**src/rtl/mem_port_arbiter.sv**
```systemverilog
// Arbitrates the core's single 64-bit memory port between instruction fetch and data access.
// Optional macro ARB_RR_EN: round-robin tie-break instead of fixed data priority.
module mem_port_arbiter #(
    parameter int ADDR_W = 64,
    parameter int DATA_W = 64
) (
    input  logic              clk,
    input  logic              reset_n,
    input  logic              i_req,
    input  logic [ADDR_W-1:0] i_addr,
    output logic              i_ack,
    output logic [31:0]       i_rdata,
    input  logic              d_req,
    input  logic              d_we,
    input  logic [1:0]        d_size,
    input  logic [ADDR_W-1:0] d_addr,
    input  logic [DATA_W-1:0] d_wdata,
    output logic              d_ack,
    output logic              d_err,
    output logic [DATA_W-1:0] d_rdata,
    output logic              m_valid,
    output logic              m_write,
    output logic [ADDR_W-1:0] m_addr,
    output logic [1:0]        m_size,
    output logic [7:0]        m_strobe,
    output logic [DATA_W-1:0] m_wdata,
    input  logic              m_ready,
    input  logic [DATA_W-1:0] m_rdata,
    output logic              grant_d
);
    typedef enum logic [1:0] {IDLE, SERVE_I, SERVE_D, RESP} state_t;

    state_t            state_reg, state_next;
    logic              resp_d_reg;
    logic              err_reg;
    logic              lane_reg;
    logic              write_reg;
    logic [ADDR_W-1:0] addr_reg;
    logic [1:0]        size_reg;
    logic [7:0]        strobe_reg;
    logic [DATA_W-1:0] wdata_reg;
    logic [DATA_W-1:0] rdata_reg;

    logic              take_d;
    logic              d_misaligned;
    logic [2:0]        off;
    logic [7:0]        strobe_calc;
    logic [DATA_W-1:0] wdata_calc;

    assign off        = d_addr[2:0];
    assign wdata_calc = d_wdata << {off, 3'b000};

`ifdef ARB_RR_EN
    logic last_d_reg;

    // On a tie, the requester that was not granted last wins.
    assign take_d = d_req && (!i_req || !last_d_reg);

    always_ff @(posedge clk or negedge reset_n) begin
        if (!reset_n) begin
            last_d_reg <= 1'b0;
        end else if (state_reg == IDLE) begin
            if (take_d) begin
                last_d_reg <= 1'b1;
            end else if (i_req) begin
                last_d_reg <= 1'b0;
            end
        end
    end
`else
    assign take_d = d_req;
`endif

    always_comb begin
        d_misaligned = 1'b0;
        strobe_calc  = 8'h00;
        case (d_size)
            2'd0: begin
                d_misaligned = 1'b0;
                strobe_calc  = 8'h01 << off;
            end
            2'd1: begin
                d_misaligned = d_addr[0];
                strobe_calc  = 8'h03 << off;
            end
            2'd2: begin
                d_misaligned = |d_addr[1:0];
                strobe_calc  = 8'h0F << off;
            end
            default: begin
                d_misaligned = |d_addr[2:0];
                strobe_calc  = 8'hFF;
            end
        endcase
    end

    always_comb begin
        state_next = state_reg;
        case (state_reg)
            IDLE: begin
                if (take_d) begin
                    state_next = d_misaligned ? RESP : SERVE_D;
                end else if (i_req) begin
                    state_next = SERVE_I;
                end
            end
            SERVE_I, SERVE_D: begin
                if (m_ready) begin
                    state_next = RESP;
                end
            end
            default: state_next = IDLE;
        endcase
    end

    always_ff @(posedge clk or negedge reset_n) begin
        if (!reset_n) begin
            state_reg <= IDLE;
        end else begin
            state_reg <= state_next;
        end
    end

    // Payload is captured only on the grant edge so the master port stays stable under backpressure.
    always_ff @(posedge clk or negedge reset_n) begin
        if (!reset_n) begin
            resp_d_reg <= 1'b0;
            err_reg    <= 1'b0;
            lane_reg   <= 1'b0;
            write_reg  <= 1'b0;
            addr_reg   <= '0;
            size_reg   <= 2'd0;
            strobe_reg <= 8'h00;
            wdata_reg  <= '0;
            rdata_reg  <= '0;
        end else begin
            case (state_reg)
                IDLE: begin
                    if (take_d) begin
                        resp_d_reg <= 1'b1;
                        err_reg    <= d_misaligned;
                        if (!d_misaligned) begin
                            write_reg  <= d_we;
                            addr_reg   <= {d_addr[ADDR_W-1:3], 3'b000};
                            size_reg   <= d_size;
                            strobe_reg <= d_we ? strobe_calc : 8'h00;
                            wdata_reg  <= d_we ? wdata_calc : '0;
                        end
                    end else if (i_req) begin
                        resp_d_reg <= 1'b0;
                        err_reg    <= 1'b0;
                        lane_reg   <= i_addr[2];
                        write_reg  <= 1'b0;
                        addr_reg   <= {i_addr[ADDR_W-1:3], 3'b000};
                        size_reg   <= 2'd2;
                        strobe_reg <= 8'h00;
                        wdata_reg  <= '0;
                    end
                end
                SERVE_I, SERVE_D: begin
                    if (m_ready) begin
                        rdata_reg <= m_rdata;
                    end
                end
                default: ;
            endcase
        end
    end

    assign m_valid  = (state_reg == SERVE_I) || (state_reg == SERVE_D);
    assign m_write  = write_reg;
    assign m_addr   = addr_reg;
    assign m_size   = size_reg;
    assign m_strobe = strobe_reg;
    assign m_wdata  = wdata_reg;
    assign i_ack    = (state_reg == RESP) && !resp_d_reg;
    assign d_ack    = (state_reg == RESP) && resp_d_reg;
    assign d_err    = d_ack && err_reg;
    assign d_rdata  = rdata_reg;
    assign i_rdata  = lane_reg ? rdata_reg[DATA_W-1:32] : rdata_reg[31:0];
    assign grant_d  = (state_reg == SERVE_D) || ((state_reg == RESP) && resp_d_reg);
endmodule
```
**config.mk**
```make
export PLATFORM = asap7
export DESIGN_NAME = mem_port_arbiter
export DESIGN_NICKNAME = d
export VERILOG_FILES = /design/src/rtl/mem_port_arbiter.sv
export SDC_FILE = /design/constraint.sdc
export NUM_CORES = 1
export LEC_CHECK = 0
export BUFFER_PORTS_ARGS = -buffer_cell BUFx2_ASAP7_75t_R
export CAP_MARGIN = 20
export CORE_MARGIN = 1
export CORE_UTILIZATION = 35
export CORNER = WC
export CTS_BUF_LIST = BUFx4_ASAP7_75t_R BUFx8_ASAP7_75t_R BUFx16f_ASAP7_75t_R
export CTS_CLUSTER_SIZE = 20
export DETAILED_ROUTE_END_ITERATION = 7
export PLACE_DENSITY = 0.69
export SETUP_SLACK_MARGIN = 5.0
export SYNTH_ARGS = -nofsm -noshare
export SYNTH_HDL_FRONTEND = slang
export SYNTH_SLANG_ARGS = --single-unit
```
**constraint.sdc**
```tcl
# times in ps, capacitances in fF
create_clock -name clk -period 400 [get_ports clk]
set_input_delay 80 -clock clk [delete_from_list [all_inputs] [get_ports clk]]
set_output_delay 80 -clock clk [all_outputs]
set_load 0.5 [all_outputs]
```
==> results of run 1 <==
-- placed cells by master (no fill, tap or decap), types with 4 or more instances in the layout --
master,synthesis,layout
AO32x1,17,17
TIEHIx1,1,205
OAI21x1,27,27
AOI22x1,8,8
NOR2x2,0,21
OA222x2,4,4
OA22x2,4,4
DFFASRHQNx1,205,205
BUFx16f,0,13
OR3x1,43,43
NAND2x1,122,112
BUFx8,0,6
INVx2,0,4
BUFx6f,10,50
NOR2x1,79,58
OAI22x1,4,4
INVx1,301,295
OA21x2,43,43
BUFx2,79,613
BUFx12f,0,40
AO21x1,121,121
AO221x1,7,7
OA211x2,105,105
BUFx5,0,5
AOI211x1,14,14
AND3x1,17,17
NAND2x2,1,11
AND2x2,44,42
BUFx3,25,39
BUFx4f,3,5
AOI21x1,95,95
-- layout make-up --
class	count	area, sq um	area share (%)
Clock inverter	2	0.1895	0.07341
Tie cell	208	9.098	3.524
Inverter	301	13.30	5.150
Clock buffer	17	4.724	1.830
Multi-Input combinational cell	769	80.57	31.21
Sequential cell	205	77.71	30.10
Timing Repair Buffer	755	67.75	26.24
Tap cell	166	4.841	1.875
-- power by group --
part	switching (W)	internal [W]	total, W
clock	0.000166	0.000195	0.000362
sequential	0.000183	0.000769	0.000953
combinational	0.000652	0.000892	0.00155
-- cells by family after synthesis --
group                     share of synthesized area, %
AOI/OAI and AO/OA                                28.30
xor gates and xnor gates                       0.08968
buffers and inverters                            12.82
DFF                                              43.45
other                                          0.04892
and+or+nand+nor                                  15.29
-- routing by layer --
| metal | part of all wire [%] | GRT usage, % | vias up |
|---|---|---|---|
| M1 | - | - | 5998 |
| M7 | 0 | 0 | - |
| M3 | 48 | 22.04 | 1387 |
| M4 | 13 | 3.684 | 303 |
| M2 | 34 | 23.72 | 8882 |
| M5 | 5.0 | 3.055 | 0 |
| M6 | 0 | 0 | 0 |
-- timing repair --
| item | in CTS | in global routing |
|---|---|---|
| setup buffers | 19 | 26 |
| endpoints found under the hold margin | 112 | 0 |
| pin swaps | 4 | 31 |
| cloned | 6 | 28 |
| setup endpoints to repair | 228 | 239 |
| hold buffers | 68 | 0 |
| gates resized for setup | 48 | 180 |
-- cells in the mapped netlist, types with 3 or more instances --
library cell / number / share of area [%]
AO21x1: 121 / 5.9
OAI21x1: 27 / 1.8
NAND2x1: 122 / 6.0
AND2x2: 44 / 2.2
OA22x2: 4 / 0.33
AO32x1: 17 / 1.1
OA222x2: 4 / 0.39
NOR2x1: 79 / 3.9
AO221x1: 7 / 0.57
AOI22x1: 8 / 0.65
DFFASRHQNx1: 205 / 43
BUFx3: 25 / 1.2
AND3x1: 17 / 0.83
OA33x2: 3 / 0.24
OA21x2: 43 / 2.5
INVx1: 301 / 7.4
BUFx4f: 3 / 0.20
BUFx2: 79 / 3.2
AOI211x1: 14 / 1.4
AOI21x1: 95 / 6.2
OA211x2: 105 / 6.8
BUFx6f: 10 / 0.82
OAI22x1: 4 / 0.33
OR3x1: 43 / 2.1
-- path summary, 6_finish.rpt --
| path | end | slack [ps] | startpoint |
|---|---|---|---|
| worst max-delay path | m_valid | -61 | state_reg[0] |
| worst min-delay path | m_addr[8] | 15 | reset_n |
| worst max register to register | m_wdata[17] | -60 | state_reg[0] |
| worst min register to register | m_wdata[13] | 82 | m_wdata[13] |
| max in group asynchronous | d_rdata[55] | 231 | reset_n |
| min in group clk | d_rdata[52] | 19 | m_rdata[52] |
-- critical path, delay by kind of cell (launching register included) --
family                    cells  cell delay [ps]
buffers and inverters         4              116
DFF                           1               95
xor gates and xnor gates      1               51
-- metrics by stage --
| stage | hold WS (ps) | TNS [ps] | setup slack, ps | util [%] |
|---|---|---|---|---|
| 6_report | 15.17 | -8384 | -61.04 | 51.04 |
| 5_1_grt | 12.73 | -11218 | -74.35 | 51.04 |
| 4_1_cts | 12.12 | -7800 | -60.86 | 48.26 |
| 3_5_place_dp | 82.73 | -4224 | -44.64 | 45.59 |
| 3_3_place_gp | 82.56 | -3855 | -42.39 | 45.59 |
| 2_1_floorplan | 51.75 | -970.8 | -15.43 | - |
==> results_dict.tcl, run 1 <==
set metrics [dict create \
    status "finished with violations" \
    violations "setup timing" \
    numCtsBuffers 14 \
    num_antenna_cells 0 \
    hold_class "primary input to async pin" \
    end_kind "primary output" \
    arrival_ps 381 \
    wire_per_inst_um 2.400 \
    yosys_warnings 1 \
    syn_avg_cell_area_sq_um 0.1286 \
    slowest_delay_ps 95 \
    final_area_sq_um 258.2 \
    postRouteAntennaNets 0 \
    vias 16570 \
    cp_slowest_cell "DFFASRHQNx1" \
    hold_violations 0 \
    clock-sinks 205 \
    grt_pass1_wl_mm 8.361 \
    place_area_sq_um 230.6 \
    viasPerCell 6.839 \
    ios 504 \
    start_util_pct 35.35 \
    grt_max_degree 54 \
    path_cells "BUFx3, BUFx6f, XOR2x2, BUFx3, BUFx3" \
    wl_m4_um 741 \
    root_buffer "BUFx8" \
    clkTransAtPathRegs_ps 23 \
    synth.distinct_cells 33 \
    die_area_sq_um 605.4 \
    dp_hpwl_mm 4.368 \
    ys_seq_elements 205 \
    fmax_ghz 2.169 \
    grtUsageTotal_pct 10.74 \
    syn_inst 1391 \
    ff2ff_path_depth 11 \
    worstSetupStartpointType "register" \
    nNetsFinal 2518 \
    cts_buffer_depth 3 \
    num_rows 83 \
    leakage_nw 2925 \
    fp.dieH_um 24.60 \
    wl_m3_mm 2.808 \
    tightest_slew_ps 165.3 \
    ys_seq_area_share_pct 43.45 \
    drive_above_1_share_pct 45.33 \
    ys_async_sr_fraction_pct 100.0 \
    fp.coreArea_sq_um 505.8 \
    report.final.slew_viol_count 0 \
    port_buffers 498 \
    grt_pass1_vias 15110 \
    ir_drop_uv 7352 \
    place_congestion 0.5812 \
    cp_common_cell "BUFx3" \
    p_per_area_mw_per_mm2 11080 \
    required_ps 320 \
    clock_skew_ps 10.03 \
    drt-initial-drc-count 390 \
    setup_viol 224 \
    setup_slack_ps -61.04 \
    worstSetupPathType "register to primary output" \
    fill_cells 2475 \
    total_power_w 0.002860 \
    drv_cap 0 \
    layout_worst_path_cycle_share_pct 115.3 \
    drc_errors 0 \
    grt_overflow_total 0 \
    slew_headroom_pct 48.34 \
    first_pass_iters 4 \
    cts_tree "done" \
    critical_path.max_fanout 3 \
    final_cells 2423 \
    m2_length_mm 1.974 \
    syn_to_final_growth_pct 44.37 \
    ys.flop_type "DFFASRHQNx1" \
    rsz0062_at_grt "yes" \
    wirelength_mm 5.814 \
    post-route-min-period_ps 461.0 \
    fp.dieW_um 24.60 \
    worstSkewPairLatency_ps 117 \
    dp_cells 2259 \
    syn_area_sq_um 178.8 \
    htreeDepth 1 \
]
No activity file was read; power rests on OpenSTA's default activity.
==> inputs of run 2 (changes only) <==
==> constraint.sdc (replaced) <==
# times in ps, capacitances in fF
create_clock -name clk -period 400 [get_ports clk]
set_input_delay 60 -clock clk [delete_from_list [all_inputs] [get_ports clk]]
set_output_delay 60 -clock clk [all_outputs]
set_load 0.5 [all_outputs]
==> results_dict.tcl, run 2 (synthesized netlist as in run 1, its figures left out) <==
set metrics [dict create \
    drv_cap 0 \
    total_power_w 0.002698 \
    root_buffer "BUFx8" \
    layout_common_cells "BUFx2 (804), INVx1 (295), DFFASRHQNx1 (205), TIEHIx1 (205), AO21x1 (121)" \
    violations "setup timing" \
    numCtsBuffers 15 \
    hold_violations 0 \
    cts_buffer_depth 3 \
    end_kind "register" \
    clock-sinks 205 \
    grt_overflow_total 0 \
    first_pass_iters 5 \
    min_from "i_addr[3]" \
    start_util_pct 35.35 \
    post-route-min-period_ps 455.9 \
    final_common_cell "BUFx2" \
    reg2reg_setup_slack_ps -56 \
    required_ps 482 \
    clkTransAtPathRegs_ps 22 \
    place_congestion 0.5828 \
    hold_class "primary input to register" \
    p_per_area_mw_per_mm2 10300 \
    dp_hpwl_mm 4.326 \
    rsz0062_at_grt "yes" \
    fmax_ghz 2.193 \
    tightest_slew_ps 157.5 \
    fp.dieW_um 24.60 \
    fp.coreArea_sq_um 505.8 \
    clock_skew_ps 9.701 \
    grt_max_degree 47 \
    fill_cells 2462 \
    leakage_nw 2813 \
    htreeDepth 1 \
    slew_headroom_pct 50.79 \
    cp_slowest_cell "DFFASRHQNx1" \
    grtUsageTotal_pct 11.08 \
    wirelength_mm 5.787 \
    arrival_ps 538 \
    status "finished with violations" \
    hold_slack_ps 5.012 \
    nNetsFinal 2659 \
    ios 504 \
    grt_pass1_wl_mm 8.635 \
    worstSkewPairLatency_ps 120 \
    min_path_cells 4 \
    die_area_sq_um 605.4 \
    slowest_delay_ps 97 \
    ir_drop_uv 5829 \
    grt_pass1_vias 15840 \
    cts_tree "done" \
    tns_ps -7118 \
    final_cells 2569 \
    viasPerCell 6.580 \
    vias 16900 \
    syn_to_final_growth_pct 46.48 \
    drt-initial-drc-count 440 \
    drive_above_1_share_pct 47.48 \
    num_rows 83 \
    path_cells "BUFx3, AND3x4, AND2x4, AO21x2, BUFx4f, OA211x2, AOI21x1" \
    layout_worst_path_cycle_share_pct 114.0 \
    fp.dieH_um 24.60 \
    dp_cells 2245 \
    ff2ff_path_depth 7 \
    num_antenna_cells 0 \
    worstSetupStartpointType "register" \
    report.final.slew_viol_count 0 \
    wire_per_inst_um 2.253 \
    r2r-start "state_reg[1]" \
    r2r_end "m_addr[11]" \
    setup_slack_ps -55.90 \
    setup_viol 175 \
    drc_errors 0 \
    port_buffers 498 \
    worstSetupPathType "register to register" \
    postRouteAntennaNets 0 \
    hold_end "m_addr[3]" \
    critical_path.max_fanout 21 \
]
## run 2: cell types whose count changed in the layout (fill, tap and decap cells not counted), moves of 3 or more
cell / delta
BUFx2: +191
BUFx12f: -23
NOR2x1: +21
NOR2x2: -21
BUFx6f: -13
BUFx3: -11
NAND2x1: +8
NAND2x2: -8
BUFx4: +3
## run 2: critical path, delay by kind of cell, from the launching register on
| kind | cells | cell delay [ps] |
|---|---|---|
| AOI/OAI and AO/OA | 3 | 147 |
| DFF | 1 | 97 |
| buffers and inverters | 2 | 97 |
| and+or+nand+nor | 2 | 71 |
## run 2: worst max path at each step
stage                             from          end  slack [ps]  depth (start not counted)
final                     state_reg[1]   m_addr[11]         -56                          7
after detailed placement  state_reg[0]  m_strobe[2]         -48                          6
after CTS                     lane_reg  i_rdata[22]         -50                          5
after global routing      state_reg[1]   m_addr[11]         -65                          7
after global placement    state_reg[0]  m_strobe[2]         -41                          6
after floorplan           state_reg[0]  m_wdata[54]         -15                          8
## run 2: through the flow
stage	instance area [sq um]	utilization [%]	setup WS, ps
floorplan	188.0	-	-15.43
global placement	229.4	45.36	-41.27
detailed placement	229.4	45.36	-47.57
CTS	259.1	51.22	-50.28
global route	262.0	51.79	-64.53
finish	262.0	51.79	-55.90
## run 2: power by group
part | internal (W) | switching, W
combinational | 0.000767 | 0.000603
sequential | 0.000769 | 0.000172
clock | 0.000208 | 0.000178
## run 2: routing by layer
| layer | global-route usage [%] | routed length, um | up-vias |
|---|---|---|---|
| M2 | 24.04 | 1954 | 8939 |
| M6 | 0 | 0 | 0 |
| M3 | 22.94 | 2792 | 1380 |
| M4 | 3.811 | 739 | 299 |
| M5 | 3.373 | 300 | 2 |
| M7 | 0 | 0 | - |
| M1 | - | - | 6283 |
## run 2: final cells by class
| type | count | area [sq um] | share of cell area (%) |
|---|---|---|---|
| clock buffers | 19 | 4.928 | 1.881 |
| clock inverters | 6 | 1.021 | 0.3896 |
| inverters | 301 | 13.33 | 5.087 |
| multi-input cells | 767 | 78.64 | 30.02 |
| flip-flops and latches | 205 | 77.71 | 29.67 |
| well taps | 166 | 4.841 | 1.848 |
| tie cells | 208 | 9.098 | 3.473 |
| repair buffers | 897 | 72.39 | 27.63 |
## run 2: timing repair
item	4_1_cts	5_1_grt
hold buffers	259	1
pin swaps	21	18
setup buffers	19	10
cloned	6	8
endpoints found under the hold margin	181	1
endpoints found under the setup margin	222	213
==> inputs of run 3 (changes only) <==
Settings changed: PLACE_DENSITY 0.69 to 0.66.
Clock period 400 ps to 490 ps, I/O delays scaled along.
==> results_dict.tcl, run 3 (synthesized netlist as in run 1, its figures left out) <==
set metrics [dict create \
    tns_ps 0 \
    place_congestion 0.5898 \
    dp_hpwl_mm 4.253 \
    cp_slowest_cell "DFFASRHQNx1" \
    status "finished, final reports clean" \
    drt-initial-drc-count 394 \
    path_cells "BUFx3, AND3x1, AND2x4, AO21x2, BUFx10, OA211x2, AOI21x1" \
    dp_cells 2194 \
    required_ps 569 \
    cts_tree "done" \
    cts_buffer_depth 3 \
    fp.coreArea_sq_um 505.8 \
    worstSetupPathType "register to register" \
    utilization_pct 46.62 \
    fp.dieH_um 24.60 \
    clkTransAtPathRegs_ps 21 \
    nNetsFinal 2383 \
    num_antenna_cells 0 \
    numCtsBuffers 15 \
    first_pass_iters 4 \
    hold_class "primary input to register" \
    place_area_sq_um 224.8 \
    clock_skew_ps 11.08 \
    worstSetupStartpointType "register" \
    end_kind "register" \
    p_per_area_mw_per_mm2 8678 \
    setup_viol 0 \
    rsz0062_at_grt "yes" \
    port_buffers 498 \
    arrival_ps 552 \
    hold_violations 0 \
    layout_common_cells "BUFx2 (586), INVx1 (298), DFFASRHQNx1 (205), TIEHIx1 (205), NAND2x1 (122)" \
    tightest_slew_ps 201.8 \
    post-route-min-period_ps 472.5 \
    root_buffer "BUFx8" \
    vias 15530 \
    layout_worst_path_cycle_share_pct 96.43 \
    grtUsageTotal_pct 10.26 \
    grt_overflow_total 0 \
    final_area_sq_um 235.8 \
    leakage_nw 2342 \
    postRouteAntennaNets 0 \
    final_cells 2292 \
    htreeDepth 1 \
    final_common_cell "BUFx2" \
    die_area_sq_um 605.4 \
    drv_cap 0 \
    critical_path.max_fanout 54 \
    slew_headroom_pct 36.95 \
    fp.dieW_um 24.60 \
    worstSkewPairLatency_ps 119 \
    start_util_pct 35.35 \
    hold_slack_ps 6.378 \
    drive_above_1_share_pct 40.36 \
    ir_drop_uv 4667 \
    slowest_delay_ps 96 \
    grt_pass1_vias 14480 \
    clock-sinks 205 \
    fmax_ghz 2.116 \
    viasPerCell 6.774 \
    drc_errors 0 \
    wirelength_mm 5.308 \
    grt_max_degree 69 \
    grt_pass1_wl_mm 7.972 \
    ios 504 \
    syn_to_final_growth_pct 31.86 \
    num_rows 83 \
    wire_per_inst_um 2.316 \
    report.final.slew_viol_count 0 \
]
## run 3: changes by cell type in the layout (fill, tap and decap cells not counted), moves of 3 or more
cell,change
BUFx6f,-17
BUFx12f,-17
INVx1,+3
BUFx3,-16
BUFx2,-218
BUFx4f,-3
## run 3: repair_timing
action                                  in CTS  in global routing
endpoints found under the setup margin      32                 49
setup buffers                                6                  1
resized for setup                            0                  4
endpoints found under the hold margin      127                  3
hold buffers                                66                  1
cloned                                       0                  0
pin swaps                                    0                  3
## run 3: worst max-delay path: cells and delay by family, from the launching register on
kind            cells  cell delay (ps)
buf+inv             2               87
compound gates      3              154
flops               1               96
simple gates        2               71
## run 3: path summary, 6_finish.rpt
path	startpoint	slack, ps	cells after the start	to
worst min register to register	m_wdata[19]	82	1	m_wdata[19]
min in group asynchronous	reset_n	15	3	m_addr[8]
worst max-delay path	state_reg[0]	17	7	m_addr[55]
worst max register to register	state_reg[0]	17	7	m_addr[55]
max in group asynchronous	reset_n	299	4	m_addr[17]
worst min-delay path	d_req	6	3	resp_d_reg
## run 3: cell type report
cell class	instances	area, sq um
Tie cell	208	9.098
Fill cell	2685	270.0
Clock inverter	6	0.7436
Tap cell	166	4.841
Timing Repair Buffer	622	47.30
Clock buffer	18	4.753
Inverter	301	13.25
Sequential cell	205	77.71
Multi-Input combinational cell	766	78.12
## run 3: per-stage QoR
step | setup WS [ps] | power, W
after CTS | 11.44 | 0.002060
after detailed placement | 25.17 | 0.001739
after global routing | 1.381 | 0.002137
final | 17.47 | 0.002046
after global placement | 29.84 | 0.001727
after floorplan | 72.95 | 0.001366
## run 3: routing by layer
metal | wire (um) | track usage (%) | vias to the layer above
M7 | 0 | 0 | -
M5 | 324 | 3.684 | 0
M1 | - | - | 5729
M4 | 681 | 4.179 | 318
M2 | 1832 | 22.61 | 8317
M3 | 2469 | 20.04 | 1161
M6 | 0 | 0 | 0
## run 3: power by group
group | internal, W | leakage, nW | switching (W)
sequential | 0.000627 | 483 | 0.000134
combinational | 0.000520 | 1750 | 0.000457
clock | 0.000163 | 110 | 0.000143
